File: src/rtl/stamofu_req_arbiter.sv
// Arbitrates stamofu pipeline and misaligned-queue requests into one registered slot toward dtlb/dcache.
// Define STAMOFU_REQ_ARBITER_STARVE_EN to add the pipe anti-starvation FSM; otherwise MQ always has priority.
module stamofu_req_arbiter #(
    parameter int unsigned STARVE_THRESHOLD       = 4,
    parameter int unsigned LOG_STAMOFU_MQ_ENTRIES = 3,
    parameter int unsigned VPN_WIDTH              = 20,
    parameter int unsigned PO_WIDTH               = 12,
    parameter int unsigned LOG_STAMOFU_CQ_ENTRIES = 5
) (
    input  logic                              CLK,
    input  logic                              nRST,

    input  logic                              pipe_REQ_valid,
    input  logic                              pipe_REQ_is_store,
    input  logic                              pipe_REQ_is_amo,
    input  logic                              pipe_REQ_is_fence,
    input  logic [3:0]                        pipe_REQ_op,
    input  logic                              pipe_REQ_is_mq,
    input  logic                              pipe_REQ_misaligned,
    input  logic                              pipe_REQ_misaligned_exception,
    input  logic [VPN_WIDTH-1:0]              pipe_REQ_VPN,
    input  logic [PO_WIDTH-3:0]               pipe_REQ_PO_word,
    input  logic [3:0]                        pipe_REQ_byte_mask,
    input  logic [31:0]                       pipe_REQ_write_data,
    input  logic [LOG_STAMOFU_CQ_ENTRIES-1:0] pipe_REQ_cq_index,
    output logic                              pipe_REQ_ack,

    input  logic                              mq_REQ_valid,
    input  logic                              mq_REQ_is_store,
    input  logic                              mq_REQ_is_amo,
    input  logic                              mq_REQ_is_fence,
    input  logic [3:0]                        mq_REQ_op,
    input  logic                              mq_REQ_is_mq,
    input  logic                              mq_REQ_misaligned,
    input  logic                              mq_REQ_misaligned_exception,
    input  logic [VPN_WIDTH-1:0]              mq_REQ_VPN,
    input  logic [PO_WIDTH-3:0]               mq_REQ_PO_word,
    input  logic [3:0]                        mq_REQ_byte_mask,
    input  logic [31:0]                       mq_REQ_write_data,
    input  logic [LOG_STAMOFU_CQ_ENTRIES-1:0] mq_REQ_cq_index,
    input  logic [LOG_STAMOFU_MQ_ENTRIES-1:0] mq_REQ_mq_index,
    output logic                              mq_REQ_ack,

    output logic                              out_valid,
    output logic                              out_is_store,
    output logic                              out_is_amo,
    output logic                              out_is_fence,
    output logic [3:0]                        out_op,
    output logic                              out_is_mq,
    output logic                              out_misaligned,
    output logic                              out_misaligned_exception,
    output logic [VPN_WIDTH-1:0]              out_VPN,
    output logic [PO_WIDTH-3:0]               out_PO_word,
    output logic [3:0]                        out_byte_mask,
    output logic [31:0]                       out_write_data,
    output logic [LOG_STAMOFU_CQ_ENTRIES-1:0] out_cq_index,
    output logic                              out_from_mq,
    output logic [LOG_STAMOFU_MQ_ENTRIES-1:0] out_mq_index,
    input  logic                              out_ready
);

    typedef struct packed {
        logic                              is_store;
        logic                              is_amo;
        logic                              is_fence;
        logic [3:0]                        op;
        logic                              is_mq;
        logic                              misaligned;
        logic                              misaligned_exception;
        logic [VPN_WIDTH-1:0]              vpn;
        logic [PO_WIDTH-3:0]               po_word;
        logic [3:0]                        byte_mask;
        logic [31:0]                       write_data;
        logic [LOG_STAMOFU_CQ_ENTRIES-1:0] cq_index;
    } req_t;

    generate
        if (STARVE_THRESHOLD < 1 || STARVE_THRESHOLD > 15) begin : g_thr_range_check
            $error("STARVE_THRESHOLD must be in 1..15");
        end
    endgenerate

    req_t                              pipe_req;
    req_t                              mq_req;
    req_t                              out_req_q;
    req_t                              out_req_d;
    logic                              out_valid_q;
    logic                              out_valid_d;
    logic                              out_from_mq_q;
    logic                              out_from_mq_d;
    logic [LOG_STAMOFU_MQ_ENTRIES-1:0] out_mq_index_q;
    logic [LOG_STAMOFU_MQ_ENTRIES-1:0] out_mq_index_d;

    logic free;
    logic grant_pipe;
    logic grant_mq;

    always_comb begin
        pipe_req.is_store             = pipe_REQ_is_store;
        pipe_req.is_amo               = pipe_REQ_is_amo;
        pipe_req.is_fence             = pipe_REQ_is_fence;
        pipe_req.op                   = pipe_REQ_op;
        pipe_req.is_mq                = pipe_REQ_is_mq;
        pipe_req.misaligned           = pipe_REQ_misaligned;
        pipe_req.misaligned_exception = pipe_REQ_misaligned_exception;
        pipe_req.vpn                  = pipe_REQ_VPN;
        pipe_req.po_word              = pipe_REQ_PO_word;
        pipe_req.byte_mask            = pipe_REQ_byte_mask;
        pipe_req.write_data           = pipe_REQ_write_data;
        pipe_req.cq_index             = pipe_REQ_cq_index;
    end

    always_comb begin
        mq_req.is_store             = mq_REQ_is_store;
        mq_req.is_amo               = mq_REQ_is_amo;
        mq_req.is_fence             = mq_REQ_is_fence;
        mq_req.op                   = mq_REQ_op;
        mq_req.is_mq                = mq_REQ_is_mq;
        mq_req.misaligned           = mq_REQ_misaligned;
        mq_req.misaligned_exception = mq_REQ_misaligned_exception;
        mq_req.vpn                  = mq_REQ_VPN;
        mq_req.po_word              = mq_REQ_PO_word;
        mq_req.byte_mask            = mq_REQ_byte_mask;
        mq_req.write_data           = mq_REQ_write_data;
        mq_req.cq_index             = mq_REQ_cq_index;
    end

    assign free = ~out_valid_q | out_ready;

    // Acks are gated by nRST so nothing is consumed while the slot is held in reset.
    assign pipe_REQ_ack = nRST & free & pipe_REQ_valid & grant_pipe;
    assign mq_REQ_ack   = nRST & free & mq_REQ_valid & grant_mq;

`ifdef STAMOFU_REQ_ARBITER_STARVE_EN
    // state       | meaning
    // ST_NORMAL   | MQ has priority over pipe; starve_cnt tracks consecutive pipe losses
    // ST_PIPE_FORCE | pipe wins whenever valid; MQ only wins if pipe is idle
    typedef enum logic [0:0] {
        ST_NORMAL     = 1'b0,
        ST_PIPE_FORCE = 1'b1
    } state_e;

    localparam logic [3:0] STARVE_THR = 4'(STARVE_THRESHOLD);

    state_e     state_q;
    state_e     state_d;
    logic [3:0] starve_cnt_q;
    logic [3:0] starve_cnt_d;

    always_comb begin
        grant_pipe = 1'b0;
        grant_mq   = 1'b0;
        if (state_q == ST_PIPE_FORCE && pipe_REQ_valid) begin
            grant_pipe = 1'b1;
        end else if (mq_REQ_valid) begin
            grant_mq = 1'b1;
        end else if (pipe_REQ_valid) begin
            grant_pipe = 1'b1;
        end
    end

    always_ff @(posedge CLK or negedge nRST) begin
        if (!nRST) begin
            state_q      <= ST_NORMAL;
            starve_cnt_q <= 4'd0;
        end else begin
            state_q      <= state_d;
            starve_cnt_q <= starve_cnt_d;
        end
    end

    // Backpressured cycles leave both the counter and the state untouched.
    always_comb begin
        state_d      = state_q;
        starve_cnt_d = starve_cnt_q;
        if (free) begin
            if (!pipe_REQ_valid || pipe_REQ_ack) begin
                starve_cnt_d = 4'd0;
            end else if (mq_REQ_ack && starve_cnt_q != 4'hF) begin
                starve_cnt_d = starve_cnt_q + 4'd1;
            end
            case (state_q)
                ST_NORMAL: begin
                    if (starve_cnt_d >= STARVE_THR) begin
                        state_d = ST_PIPE_FORCE;
                    end
                end
                ST_PIPE_FORCE: begin
                    if (!pipe_REQ_valid || pipe_REQ_ack) begin
                        state_d      = ST_NORMAL;
                        starve_cnt_d = 4'd0;
                    end
                end
                default: begin
                    state_d      = ST_NORMAL;
                    starve_cnt_d = 4'd0;
                end
            endcase
        end
    end
`else
    always_comb begin
        grant_pipe = 1'b0;
        grant_mq   = 1'b0;
        if (mq_REQ_valid) begin
            grant_mq = 1'b1;
        end else if (pipe_REQ_valid) begin
            grant_pipe = 1'b1;
        end
    end
`endif

    // A free slot with no winner drops out_valid but keeps the stale fields.
    always_comb begin
        out_valid_d    = out_valid_q;
        out_req_d      = out_req_q;
        out_from_mq_d  = out_from_mq_q;
        out_mq_index_d = out_mq_index_q;
        if (free) begin
            out_valid_d = pipe_REQ_ack | mq_REQ_ack;
            if (mq_REQ_ack) begin
                out_req_d      = mq_req;
                out_from_mq_d  = 1'b1;
                out_mq_index_d = mq_REQ_mq_index;
            end else if (pipe_REQ_ack) begin
                out_req_d      = pipe_req;
                out_from_mq_d  = 1'b0;
                out_mq_index_d = '0;
            end
        end
    end

    always_ff @(posedge CLK or negedge nRST) begin
        if (!nRST) begin
            out_valid_q         <= 1'b0;
            out_req_q           <= '0;
            out_req_q.byte_mask <= 4'b1111;
            out_from_mq_q       <= 1'b0;
            out_mq_index_q      <= '0;
        end else begin
            out_valid_q    <= out_valid_d;
            out_req_q      <= out_req_d;
            out_from_mq_q  <= out_from_mq_d;
            out_mq_index_q <= out_mq_index_d;
        end
    end

    assign out_valid                = out_valid_q;
    assign out_is_store             = out_req_q.is_store;
    assign out_is_amo               = out_req_q.is_amo;
    assign out_is_fence             = out_req_q.is_fence;
    assign out_op                   = out_req_q.op;
    assign out_is_mq                = out_req_q.is_mq;
    assign out_misaligned           = out_req_q.misaligned;
    assign out_misaligned_exception = out_req_q.misaligned_exception;
    assign out_VPN                  = out_req_q.vpn;
    assign out_PO_word              = out_req_q.po_word;
    assign out_byte_mask            = out_req_q.byte_mask;
    assign out_write_data           = out_req_q.write_data;
    assign out_cq_index             = out_req_q.cq_index;
    assign out_from_mq              = out_from_mq_q;
    assign out_mq_index             = out_mq_index_q;

endmodule

File: config.mk
export PLATFORM = ihp-sg13g2
export DESIGN_NAME = stamofu_req_arbiter
export DESIGN_NICKNAME = d
export VERILOG_FILES = /design/src/rtl/stamofu_req_arbiter.sv
export SDC_FILE = /design/constraint.sdc
export NUM_CORES = 1
export LEC_CHECK = 0
export BUFFER_PORTS_ARGS = -buffer_cell sg13g2_buf_2
export CAP_MARGIN = 10
export CORE_MARGIN = 22
export CORE_UTILIZATION = 47
export DETAILED_ROUTE_END_ITERATION = 10
export GPL_TIMING_DRIVEN = 1
export PLACE_DENSITY = 0.82
export SLEW_MARGIN = 20
export SYNTH_ARGS = -nofsm -noshare
export SYNTH_HDL_FRONTEND = slang
export SYNTH_SLANG_ARGS = --single-unit
File: constraint.sdc
create_clock -name CLK -period 1.2 [get_ports CLK]
set_input_delay 0.18 -clock CLK [delete_from_list [all_inputs] [get_ports CLK]]
set_output_delay 0.18 -clock CLK [all_outputs]
set_load 0.05 [all_outputs]
==> results of run 1 <==
-- layout make-up --
class	instances	area [um2]
Fill cell	811	5532
Sequential cell	86	4213
Timing Repair Buffer	342	3309
Multi-Input combinational cell	328	2999
Clock buffer	17	391.9
Inverter	14	94.35
Clock inverter	10	54.43
-- worst max-delay path: cells and delay by family (launching register included) --
kind | cells | cell delay [ns]
DFF | 1 | 0.18
and+or+nand+nor | 2 | 0.17
buffers and inverters | 3 | 0.26
-- power groups by stage --
stage,clock (W),combinational [W],sequential (W)
final,0.00177,0.00218,0.00457
after floorplan,0,0.000596,0.00534
after detailed placement,0,0.00213,0.00459
after global routing,0.00191,0.00229,0.00460
after global placement,0,0.00209,0.00458
after CTS,0.00181,0.00217,0.00456
-- registers in the layout, indices dropped and copies added, names as in the netlist --
signal and cells:
out_is_amo 1, out_valid 1, out_is_store 1, out_op 4, out_is_mq 1, out_mq_index 3, out_VPN 20, out_write_data 32
out_is_fence 1, out_cq_index 5, out_byte_mask 4, out_misaligned_exception 1, out_PO_word 10, out_from_mq 1, out_misaligned 1
-- stage by stage --
step | worst slack, ns | instance area [um2] | total power, W | setup TNS [ns]
final | 0.06331 | 11060 | 0.008516 | 0
after global routing | -0.01687 | 11060 | 0.008792 | -0.02815
after CTS | 0.002438 | 10960 | 0.008535 | 0
after detailed placement | 0.06078 | 10330 | 0.006726 | 0
after global placement | 0.08383 | 10330 | 0.006672 | 0
after floorplan | 0.1109 | 7894 | 0.005933 | 0
-- layer usage --
layer | up-vias | GRT usage [%] | part of all wire (%)
Metal5 | - | 0 | 0.026
Metal4 | 2 | 0.3292 | 2.3
Metal3 | 94 | 15.73 | 45
Metal2 | 1982 | 24.90 | 53
Metal1 | 2208 | - | -
-- final timing paths --
| path | start | end | depth (start not counted) |
|---|---|---|---|
| setup / recovery | out_valid$_DFFE_PN0P_ | mq_REQ_ack | 5 |
| hold / removal | pipe_REQ_byte_mask[3] | out_byte_mask[3]$_DFFE_PN1P_ | 2 |
| setup reg to reg | out_valid$_DFFE_PN0P_ | out_PO_word[4]$_DFFE_PN0P_ | 7 |
| hold reg to reg | out_write_data[6]$_DFFE_PN0P_ | out_write_data[6]$_DFFE_PN0P_ | 2 |
| max in group asynchronous | nRST | out_PO_word[4]$_DFFE_PN0P_ | 4 |
| min in group asynchronous | nRST | out_VPN[11]$_DFFE_PN0P_ | 1 |
-- cell families (layout without fill, tap and decap cells) --
logic type | Yosys count | after routing | synth area share [%]
AND/OR/NAND/NOR | 316 | 316 | 35.72
flip-flops | 86 | 86 | 53.37
buffers and inverters | 42 | 383 | 9.332
AO/OA/AOI/OAI | 12 | 12 | 1.583
-- cells in the final DEF (no fill, tap or decap), types with 3 or more instances in the layout --
master	instances
sg13g2_nor2_2	47
sg13g2_a22oi_1	7
sg13g2_nor3_1	43
sg13g2_inv_1	22
sg13g2_dlygate4sd3_1	7
sg13g2_dfrbpq_1	86
sg13g2_buf_1	45
sg13g2_nor2_1	184
sg13g2_buf_8	28
sg13g2_buf_2	272
sg13g2_buf_4	6
sg13g2_o21ai_1	4
sg13g2_nand3_1	3
sg13g2_nor3_2	34
-- repair_timing --
action / CTS / global route
hold endpoints to repair: 3 / 4
resized for setup: 16 / 12
hold buffers: 3 / 4
pin swaps: 2 / 1
setup buffers: 8 / 1
endpoints found under the setup margin: 2 / 58
==> run summary, run 1 <==
The flow ran to the end, but the final reports show violations. The checks that failed: fanout limit. After the first detailed-routing iteration, the DRC count stood at 192.

sg13g2_nor2_1 is the most common cell in the netlist. The number of failing hold endpoints at the final stage is 0. The library cell with the largest summed area after synthesis is sg13g2_dfrbpq_1. For the setup clock skew after layout, the log shows 0.008548 ns.

The first global-routing pass estimated 33200 um of wire. The tightest hold path in the finished design has a slack of 0.005944 ns. After legalization and detailed placement, the total HPWL measured 19130 um.

The final layout contains routed wiring with a total length of 23020 um. Entering global routing, the biggest net connects 17 pins. 0 antenna diodes ended up in the layout. The detail route stage leaves a number of antenna-violating nets equal to 0. The logs give 4 for the number of detailed-routing iterations run before antenna repair and 89.61% for the relative slew slack. The tools report the overall via count from detail_route as 4286. The initial utilization of the core area, before any placement, comes to 47.57%. The clock passes through at most 2 buffers. The sequential-to-total area share from yosys stat was 53.37%. For the internal power contribution, the log shows 0.006176 W.

The routed wire length per instance is 28.88 um. The flow inserted 0 tap cells. The floorplan has 34 rows. The run gives 12230 um as the post-route Metal2 wirelength. The worst path uses 94.72% of the clock period. For the number of global-route vias before repair, the log shows 4457.

Sorting the synthesized cells by area gives the leading types as sg13g2_dfrbpq_1 (53%), sg13g2_nor2_1 (18%), sg13g2_nor3_2 (6.2%), sg13g2_nor2_2 (5.5%), sg13g2_nor3_1 (5.4%). In this run the power spent charging and discharging nets is 0.002339 W. Number of antenna violations at the first check in global routing: 0.

STA classifies the critical path endpoint as an output pin. For the pin with the worst max-slew slack, the measured transition is 0.2605 ns. Dividing total power by cell area gives a power density of 769.8 nW/um2. The DRC violation count after routing is 0. After clock tree synthesis, the clock-pin slew on the worst setup and hold paths is 0.03 ns. Of the post-synthesis cell area, the dominant cell type holds 53.37%. The congestion estimate from routability-driven global placement came to 0.6268. Max-fanout violation count: 1. The warning count from the yosys run is 1. Max-cap check violation count: 0. STA classifies the critical path startpoint as a flop. For the leakage power of the design, the log shows 436.3 nW.

Data arrives at the worst endpoint at 0.96 ns. Including well taps, the total number of placed cells is 757. The number of CTS-inserted buffers is 17.

IR analysis of the VDD net gives a maximum drop of 6.476 mV. For the depth of the CTS H-tree, the log shows 4. The post-synthesis sequential element count was 86; the count of clock tree sinks was 86. The final global-route overflow total was 0.

The die covers 30140 um2. The die is 173.6 um wide. The mean instance size in the synthesized netlist is 17.31 um2. The max-slew violation count was 0; the relative contribution of the clock network to total power was 20.8%. Port buffering added 257 buffers.

The sum of Metal4 wire segment lengths after detailed routing was 534 um; the share of power burned in combinational logic was 25.6%. Cell chosen for the clock root: sg13g2_buf_4. For the final-stage net count, the log shows 959. The cell with the largest stage delay on the worst path is sg13g2_dfrbpq_1. From synthesis to final layout, the design area changed by 40.13%. The total of endpoints with negative setup slack in the final report came out at 0. The via count normalized by instance count is 5.378. The routed design uses 10250 um of Metal3 wire.

Type of the setup path with the least slack: flop to output pin. The most used flip-flop cell after synthesis is sg13g2_dfrbpq_1. The post-route netlist has 49.06% of its cells at a drive strength greater than 1. TritonCTS built the clock tree.

In this run the cell area of the synthesized design comes to 7894 um2. The run gives 258 as the number of primary I/O pins. For this run, the total global-route usage over all layers was measured as 9.960%.

The min-delay analysis places its worst path in the category input pin to flop. The count of unique library cells instantiated by Yosys was 20; the switching portion of total power was 27.47%. The signal on the critical path passes through nand2b_2 > nand3_1 > buf_2 > inv_8 > buf_16. After synthesis, the most frequently instantiated cells are sg13g2_nor2_1 (191), sg13g2_dfrbpq_1 (86), sg13g2_nor3_1 (47). Setup slack on the worst reg-to-reg path comes out at 0.11 ns. Synthesis handed over a netlist of 456 instances. Derived from the worst setup path, the maximum achievable clock frequency is 879.8 MHz.

Die height: 173.6 um. STA puts the critical path data required time at 1.02 ns. Subtracting the final worst setup slack from the clock period gives 1.137 ns.

The core region is 16590 um2. On the worst path, the slowest cell contributes a delay of 0.18 ns. For this run, the share of the core covered by cells in the final layout is 66.66%. Setup repair after global routing could not meet its margin everywhere. Counting every net in the synthesized netlist gives 626. Excluding fillers, the count of instances in the completed layout stands at 797. For the source-to-sink clock delay at the later pin of the worst-skew pair, the log shows 0.34 ns. The maximum fanout encountered on the critical timing path was 8; the sequential fraction of design power was 53.6%.
Power figures use the tool's default switching activity.
==> run 2: changes to the inputs <==
--- a/config.mk
+++ b/config.mk
@@ -7,11 +7,13 @@
 export LEC_CHECK = 0
 export BUFFER_PORTS_ARGS = -buffer_cell sg13g2_buf_2
 export CAP_MARGIN = 10
+export CORE_ASPECT_RATIO = 1.2
 export CORE_MARGIN = 22
-export CORE_UTILIZATION = 47
+export CORE_UTILIZATION = 48
+export CTS_BUF_LIST = sg13g2_buf_8
 export DETAILED_ROUTE_END_ITERATION = 10
 export GPL_TIMING_DRIVEN = 1
-export PLACE_DENSITY = 0.82
+export PLACE_DENSITY = 0.84
 export SLEW_MARGIN = 20
 export SYNTH_ARGS = -nofsm -noshare
 export SYNTH_HDL_FRONTEND = slang
==> run 2 against run 1 <==
The flow still finishes with violations (fanout limit). Fmax is 2.3% higher. Clock skew is 0.0053 ns lower. Combinational power is 4% lower. Via count is 4.2% lower. Sequential share of layout area is 1.3 points higher. Cell count is 2.6% lower. Worst setup slack better by 0.026 ns. Design area is 3.4% lower. Critical path type unchanged. Largest cell class unchanged. Largest power group unchanged.
==> run summary, run 2 (synthesis results as in run 1) <==
The max-cap check violation count was 0 (unchanged); the setup clock skew after layout was 0.003294 ns (-0.005253 ns). The number of antenna violations at the first check in global routing is 0 (unchanged), and the number of input and output port buffers inserted is 257 (unchanged). The most frequent standard cell in the layout excluding fill and tap cells is sg13g2_buf_2. The number of hold-repair buffers added at the cts stage came out at 0 (-3). For the maximum clock frequency, the log shows 900.4 MHz (+2.3%). The tools report the count of inserted antenna diode cells as 0 (unchanged).

The critical path goes through nand2b_2 > nand4_1 > buf_8 > inv_1 > buf_2. The run gives 22240 um (-3.4%) as the total routed wirelength. The run gives 0 (unchanged) as the count of nets left with antenna violations after detail routing. In the layout the commonest cells are sg13g2_buf_2 (268), sg13g2_nor2_1 (191), sg13g2_dfrbpq_1 (86). The number of failing hold endpoints at the final stage is 0 (unchanged), and the core footprint is 15870 um2 (-4.4%). The first-pass GRT wire length is 32230 um (-2.9%). The logs give 86 (unchanged) for the count of clock tree sinks and 258 (unchanged) for the number of primary I/O pins. The final HPWL from detailed placement was 19090 um (-0.24%).

The total track usage was 10.01% (+0.047 points). The DRC violation count after routing came out at 0 (unchanged). In this design, the largest share of critical-path delay is due to buffers and inverters. The power per unit of standard cell area works out to 790.7 nW/um2 (+2.7%).

The number of buffers inserted to repair setup after CTS came out at 0 (-8). The tools report the total of endpoints with negative setup slack in the final report as 0 (unchanged). The critical path is of the flop to output pin type. The clock transition at the register clock pins on the worst setup and hold paths after CTS came out at 0.03 ns (about the same).

The period utilization is 92.55% (-2.2 points), and the depth of the CTS H-tree is 4 (unchanged). Cell with the largest stage delay on the worst path: sg13g2_dfrbpq_1. For the final cell area excluding filler cells, the log shows 10690 um2 (-3.4%). STA classifies the critical path startpoint as a flop.

The post-detailed-placement cell area came out at 10210 um2 (-1.2%). The number of CTS-inserted buffers was 17 (unchanged). The run finished, with violations left. Placement row count: 36 (+5.9%). The routed wire length per instance was 28.66 um (-0.78%); the max-fanout violation count was 1 (unchanged). The maximum ir drop on the vdd rail was 11.47 mV (+77%); the longest individual stage delay on the worst path was 0.18 ns (about the same). The transition time at the pin with the least slew margin is 0.2891 ns (+0.02859 ns). The maximum fanout encountered on the critical timing path came out at 6 (-2).

The number of detailed-routing iterations run before antenna repair came out at 4 (unchanged). The source-to-sink clock delay at the later pin of the worst-skew pair came out at 0.23 ns (-0.11 ns). The number of DRC violations after detailed-routing iteration 0 was 228 (+19%); the max-slew violation count was 0 (unchanged).

The overall die width works out to 161.1 um (-7.2%). The post-cts resize count was 0 (-16); the flip-flop count of the largest register after layout was 32 (unchanged). The final-stage net count is 938 (-2.2%), and the shortest period the worst path allows is 1.111 ns (-0.02606 ns). The number of fill cells in the layout is 791 (-2.5%), and the buffer depth of the longest clock path is 2 (unchanged). Sum of buffers and inverters on the critical path: 3 (unchanged). The number of global-route vias before repair was 4358 (-2.2%); the number of tap instances was 0 (unchanged).

The logs give 17 (unchanged) for the pin count of the biggest net entering global routing and 88.47% (-1.1 points) for the relative slew slack. TritonCTS built the clock tree. The run gives 4104 (-4.2%) as the overall via count from detail_route. The weighted congestion reported at the end of routability-driven placement was 0.6237 (-0.49%).

The worst hold-check path type was input pin to flop. CTS placed an instance of sg13g2_buf_8 at the clock tree root. Signed area change from the synthesized netlist to the final layout: 35.42%. The checks that failed: fanout limit. The fraction of layout instances using a drive strength above 1 was 47.81% (-1.2 points).

The tools report the required arrival time at the worst endpoint as 1.02 ns (about the same). The final global-route overflow total was 0 (unchanged); the die height was 184.5 um (+6.3%). The tools report the setup TNS after final layout as 0 ns (unchanged). For the power after layout, the log shows 0.008452 W (-0.74%). Floorplan die area: 29720 um2 (-1.4%). The element type at the critical path end was an output pin. The logs give 67.35% (+0.69 points) for the final core utilization and 49.74% (+2.2 points) for the initial core utilization. The run gives 404.8 nW (-7.2%) as the leakage power of the design. The via count normalized by instance count is 5.289 (-1.7%). Setup repair after global routing left no endpoint under its margin. Data arrival at the endpoint of the critical path: 0.93 ns (-0.03 ns).
==> run 2: changes by cell type in the layout (fill, tap and decap cells not counted), moves of 2 or more <==
cell                  previous run  this run
sg13g2_buf_8                    28        26
sg13g2_buf_2                   272       268
sg13g2_nor3_2                   34        30
sg13g2_nor3_1                   43        47
sg13g2_dlygate4sd3_1             7         0
sg13g2_nor2_2                   47        40
sg13g2_buf_1                    45        39
sg13g2_nor2_1                  184       191
==> run 2: cell type report <==
type,instances,area [um2],share of cell area [%]
repair buffers,321,2999,28.06
flip-flops and latches,86,4213,39.41
inverters,14,78.02,0.7298
clock inverters,10,54.43,0.5092
clock buffers,17,401.0,3.751
multi-input cells,328,2945,27.55
==> run 2: power by group <==
group	switching, W	internal, W	total, W
combinational	0.00138	0.000716	0.00209
clock	0.000735	0.00106	0.00179
sequential	0.000186	0.00438	0.00457
==> run 2: metal layers <==
metal / track usage, % / up-vias / routed length (um)
Metal1: - / 2163 / -
Metal5: 0 / - / 0
Metal2: 25.62 / 1856 / 11830
Metal4: 0.03101 / 0 / 473
Metal3: 15.61 / 85 / 9933
==> run 2: worst paths after layout <==
check,end,cells past startpoint,slack (ns),start
max,pipe_REQ_ack,5,0.09,out_valid$_DFFE_PN0P_
min,out_byte_mask[2]$_DFFE_PN1P_,2,0.1,pipe_REQ_byte_mask[2]
max reg2reg,out_write_data[0]$_DFFE_PN0P_,6,0.13,out_valid$_DFFE_PN0P_
min reg2reg,out_VPN[15]$_DFFE_PN0P_,2,0.31,out_VPN[15]$_DFFE_PN0P_
max in group asynchronous,out_write_data[25]$_DFFE_PN0P_,4,0.43,nRST
min in group asynchronous,out_PO_word[4]$_DFFE_PN0P_,2,0.30,nRST
==> run 2: per-stage QoR <==
stage	setup slack, ns	cells	hold WS, ns
final	0.08937	776	0.09803
after global routing	0.007437	776	0.07765
after CTS	0.01101	776	0.08425
after detailed placement	0.008211	749	0.3000
after global placement	0.1010	748	0.2925
after floorplan	0.1109	456	0.2611
==> run 3: changes to the inputs <==
--- a/config.mk
+++ b/config.mk
@@ -9,11 +9,11 @@
 export CAP_MARGIN = 10
 export CORE_ASPECT_RATIO = 1.2
 export CORE_MARGIN = 22
-export CORE_UTILIZATION = 48
+export CORE_UTILIZATION = 43
 export CTS_BUF_LIST = sg13g2_buf_8
 export DETAILED_ROUTE_END_ITERATION = 10
 export GPL_TIMING_DRIVEN = 1
-export PLACE_DENSITY = 0.84
+export PLACE_DENSITY = 0.79
 export SLEW_MARGIN = 20
 export SYNTH_ARGS = -nofsm -noshare
 export SYNTH_HDL_FRONTEND = slang
==> constraint.sdc (replaced) <==
create_clock -name CLK -period 1 [get_ports CLK]
set_input_delay 0.15 -clock CLK [delete_from_list [all_inputs] [get_ports CLK]]
set_output_delay 0.15 -clock CLK [all_outputs]
set_load 0.05 [all_outputs]
==> run 3 against run 2 <==
The run ends with fanout limit, setup timing unresolved. Design area up 8.2%. Register-to-register slack worse by 0.13 ns. Routed wire length up 2.8%. Clock power up 21%. Sequential share of layout area down 3.0 points. Clock-buffer cell count unchanged. Worst hold slack worse by 0.028 ns. Critical path depth up 1. Critical endpoint unchanged. Largest power group unchanged. Highest routed layer unchanged.
==> run summary, run 3 (synthesis results as in run 1) <==
The flow ran to the end, but the final reports show violations. The final reports fail on fanout limit, setup timing. In this run the clock root is driven by a sg13g2_buf_8. The run gives 11570 um2 (+8.2%) as the final cell area excluding filler cells.

TritonCTS built the clock tree. For the max-fanout violation count, the log shows 1 (unchanged). The run gives 43.41% (-6.3 points) as the initial core utilization. The signal on the critical path passes through nand2b_2 > nand4_1 > buf_4 > buf_8 > inv_8 > buf_16.

Sum of Metal4 wire segment lengths after detailed routing: 450 um (-4.9%). The power per unit of standard cell area was 894.6 nW/um2 (+13%). The logs give 4237 (+3.2%) for the overall via count from detail_route and 516.9 nW (+28%) for the leakage power of the design. The longest individual stage delay on the worst path is 0.18 ns (about the same), and the relative slew slack is 90.07% (+1.6 points). Number of failing hold endpoints at the final stage: 0 (unchanged). The run gives 4472 (+2.6%) as the number of global-route vias before repair. The number of CTS-inserted buffers is 17 (unchanged), and the final-stage net count is 967 (+3.1%). Element type at the critical path end: an output pin. The kind of launch point of the worst setup path is a flop. Leaving out fill and tap cells, the most frequent cells in the layout are sg13g2_buf_2 (270), sg13g2_nor2_1 (162), sg13g2_dfrbpq_1 (85). The sum of buffers and inverters on the critical path was 4 (+1). The family of cells with the greatest summed delay on the critical path is buffers and inverters. The number of tap instances is 0 (unchanged), and the number of DRC violations after detailed-routing iteration 0 is 180 (-21%). The maximum fanout encountered on the critical timing path works out to 4 (-2).

The global routing stage identified its most utilized layer as Metal2. The run gives 4 (unchanged) as the number of detailed-routing iterations run before antenna repair. The maximum ir drop on the vdd rail is 23.68 mV (+110%), and the DRC violation count after routing is 0 (unchanged). The worst-case setup margin in the final layout was -0.02724 ns (-0.1166 ns); the first-pass GRT wire length was 32850 um (+1.9%). Most frequent standard cell in the layout excluding fill and tap cells: sg13g2_buf_2. Number of hold-repair buffers added at the cts stage: 0 (unchanged). Flip-flop count of the largest register after layout: 32 (unchanged). The logs give 9951 um (+0.18%) for the Metal3 wire length and 86 (unchanged) for the count of clock tree sinks. For the max-slew violation count, the log shows 0 (unchanged).

The total of endpoints with negative setup slack in the final report came out at 1 (+1). The number of input and output port buffers inserted is 257 (unchanged), and the buffer depth of the longest clock path is 2 (unchanged). The run gives 0.09986% (+0.069 points) as the global routing Metal4 resource utilization.

Setup repair after global routing could not meet its margin everywhere. The transition time at the pin with the least slew margin works out to 0.2489 ns (-0.04014 ns). The depth of the CTS H-tree is 4 (unchanged). The run gives 32270 um2 (+8.6%) as the floorplan die area. The global-route Metal3 utilization came out at 14.50% (-1.1 points). The tools report the number of primary I/O pins as 258 (unchanged).

Worst hold-check path type: input pin to flop. The data arrival at the endpoint of the critical path is 0.88 ns (-0.05 ns), and the total track usage is 9.270% (-0.74 points). The total routed wirelength is 22860 um (+2.8%), and the post-detailed-placement cell area is 10460 um2 (+2.4%). Counting I/O delays and the setup requirement, the final critical path takes 1.027 ns. The period utilization is 102.7%, and the maximum clock frequency is 973.5 MHz. The source-to-sink clock delay at the later pin of the worst-skew pair was 0.23 ns (about the same); the routed wire length per instance was 28.40 um (-0.90%). Die height: 192.4 um (+4.3%).

The type of the setup path with the least slack is flop to output pin. For the count of inserted antenna diode cells, the log shows 0 (unchanged). The fraction of layout instances using a drive strength above 1 came out at 54.53% (+6.7 points). The tools report the placement row count as 39 (+8.3%).

The power after layout was 0.01035 W (+22%). The final HPWL from detailed placement was 19010 um (-0.40%); the count of nets left with antenna violations after detail routing was 0 (unchanged). The final core utilization is 63.59% (-3.8 points), and the overall die width is 167.7 um (+4.1%).

The weighted congestion reported at the end of routability-driven placement is 0.6193 (-0.71%), and the signed area change from the synthesized netlist to the final layout is 46.50%. The final global-route overflow total was 0 (unchanged). The tools report the Metal2 capacity usage during global routing as 23.62% (-2.0 points). The cell with the largest stage delay on the worst path was sg13g2_dfrbpq_2. For the max-cap check violation count, the log shows 0 (unchanged).

The clock transition at the register clock pins on the worst setup and hold paths after CTS was 0.03 ns (about the same); the setup clock skew after layout was 0.002880 ns (-0.0004147 ns). The logs give 0.85 ns (-0.17 ns) for the required arrival time at the worst endpoint and 18190 um2 (+15%) for the core footprint. The pre-CTS worst setup slack was -0.1140 ns (-0.1222 ns). The setup TNS after final layout is -0.02724 ns (-0.02724 ns). The tools report the number of antenna violations at the first check in global routing as 0 (unchanged). The run gives 17 (unchanged) as the pin count of the biggest net entering global routing. The post-route Metal2 wirelength is 12460 um (+5.3%), and the via count normalized by instance count is 5.263 (-0.48%).
-- run 3: area by class of cell --
class	count	area (um2)
Timing Repair Buffer	350	3685
Fill cell	902	6621
Clock inverter	10	54.43
Clock buffer	17	401.0
Multi-Input combinational cell	328	3115
Sequential cell	86	4215
Inverter	14	94.35
-- run 3: repair_timing --
action                                  4_1_cts  5_1_grt
resized for setup                            16       72
endpoints found under the setup margin       48       65
pin swaps                                     2       13
setup buffers                                 6        8
-- run 3: final timing paths --
path	slack (ns)	cells past startpoint	start	endpoint
setup reg to reg	0	8	out_valid$_DFFE_PN0P_	out_VPN[10]$_DFFE_PN0P_
hold reg to reg	0.30	2	out_mq_index[2]$_DFFE_PN0P_	out_mq_index[2]$_DFFE_PN0P_
setup / recovery	-0.03	6	out_valid$_DFFE_PN0P_	pipe_REQ_ack
max in group asynchronous	0.12	5	nRST	out_VPN[1]$_DFFE_PN0P_
min in group asynchronous	0.20	2	nRST	out_VPN[18]$_DFFE_PN0P_
hold / removal	0.07	2	pipe_REQ_byte_mask[1]	out_byte_mask[1]$_DFFE_PN1P_
-- run 3: power breakdown --
part	switching (W)	total, W	internal [W]
sequential	0.000216	0.00548	0.00526
clock	0.000898	0.00217	0.00127
combinational	0.00171	0.00271	0.00100
-- run 3: metrics by stage --
stage,hold slack [ns],instances
floorplan,0.2311,456
global placement,0.2926,762
detailed placement,0.2911,765
CTS,0.05544,798
global route,0.05418,805
finish,0.07030,805
-- run 3: per-layer routing --
| layer | vias up | part of all wire [%] |
|---|---|---|
| Metal1 | 2218 | - |
| Metal3 | 91 | 44 |
| Metal5 | - | 0 |
| Metal2 | 1928 | 54 |
| Metal4 | 0 | 2.0 |
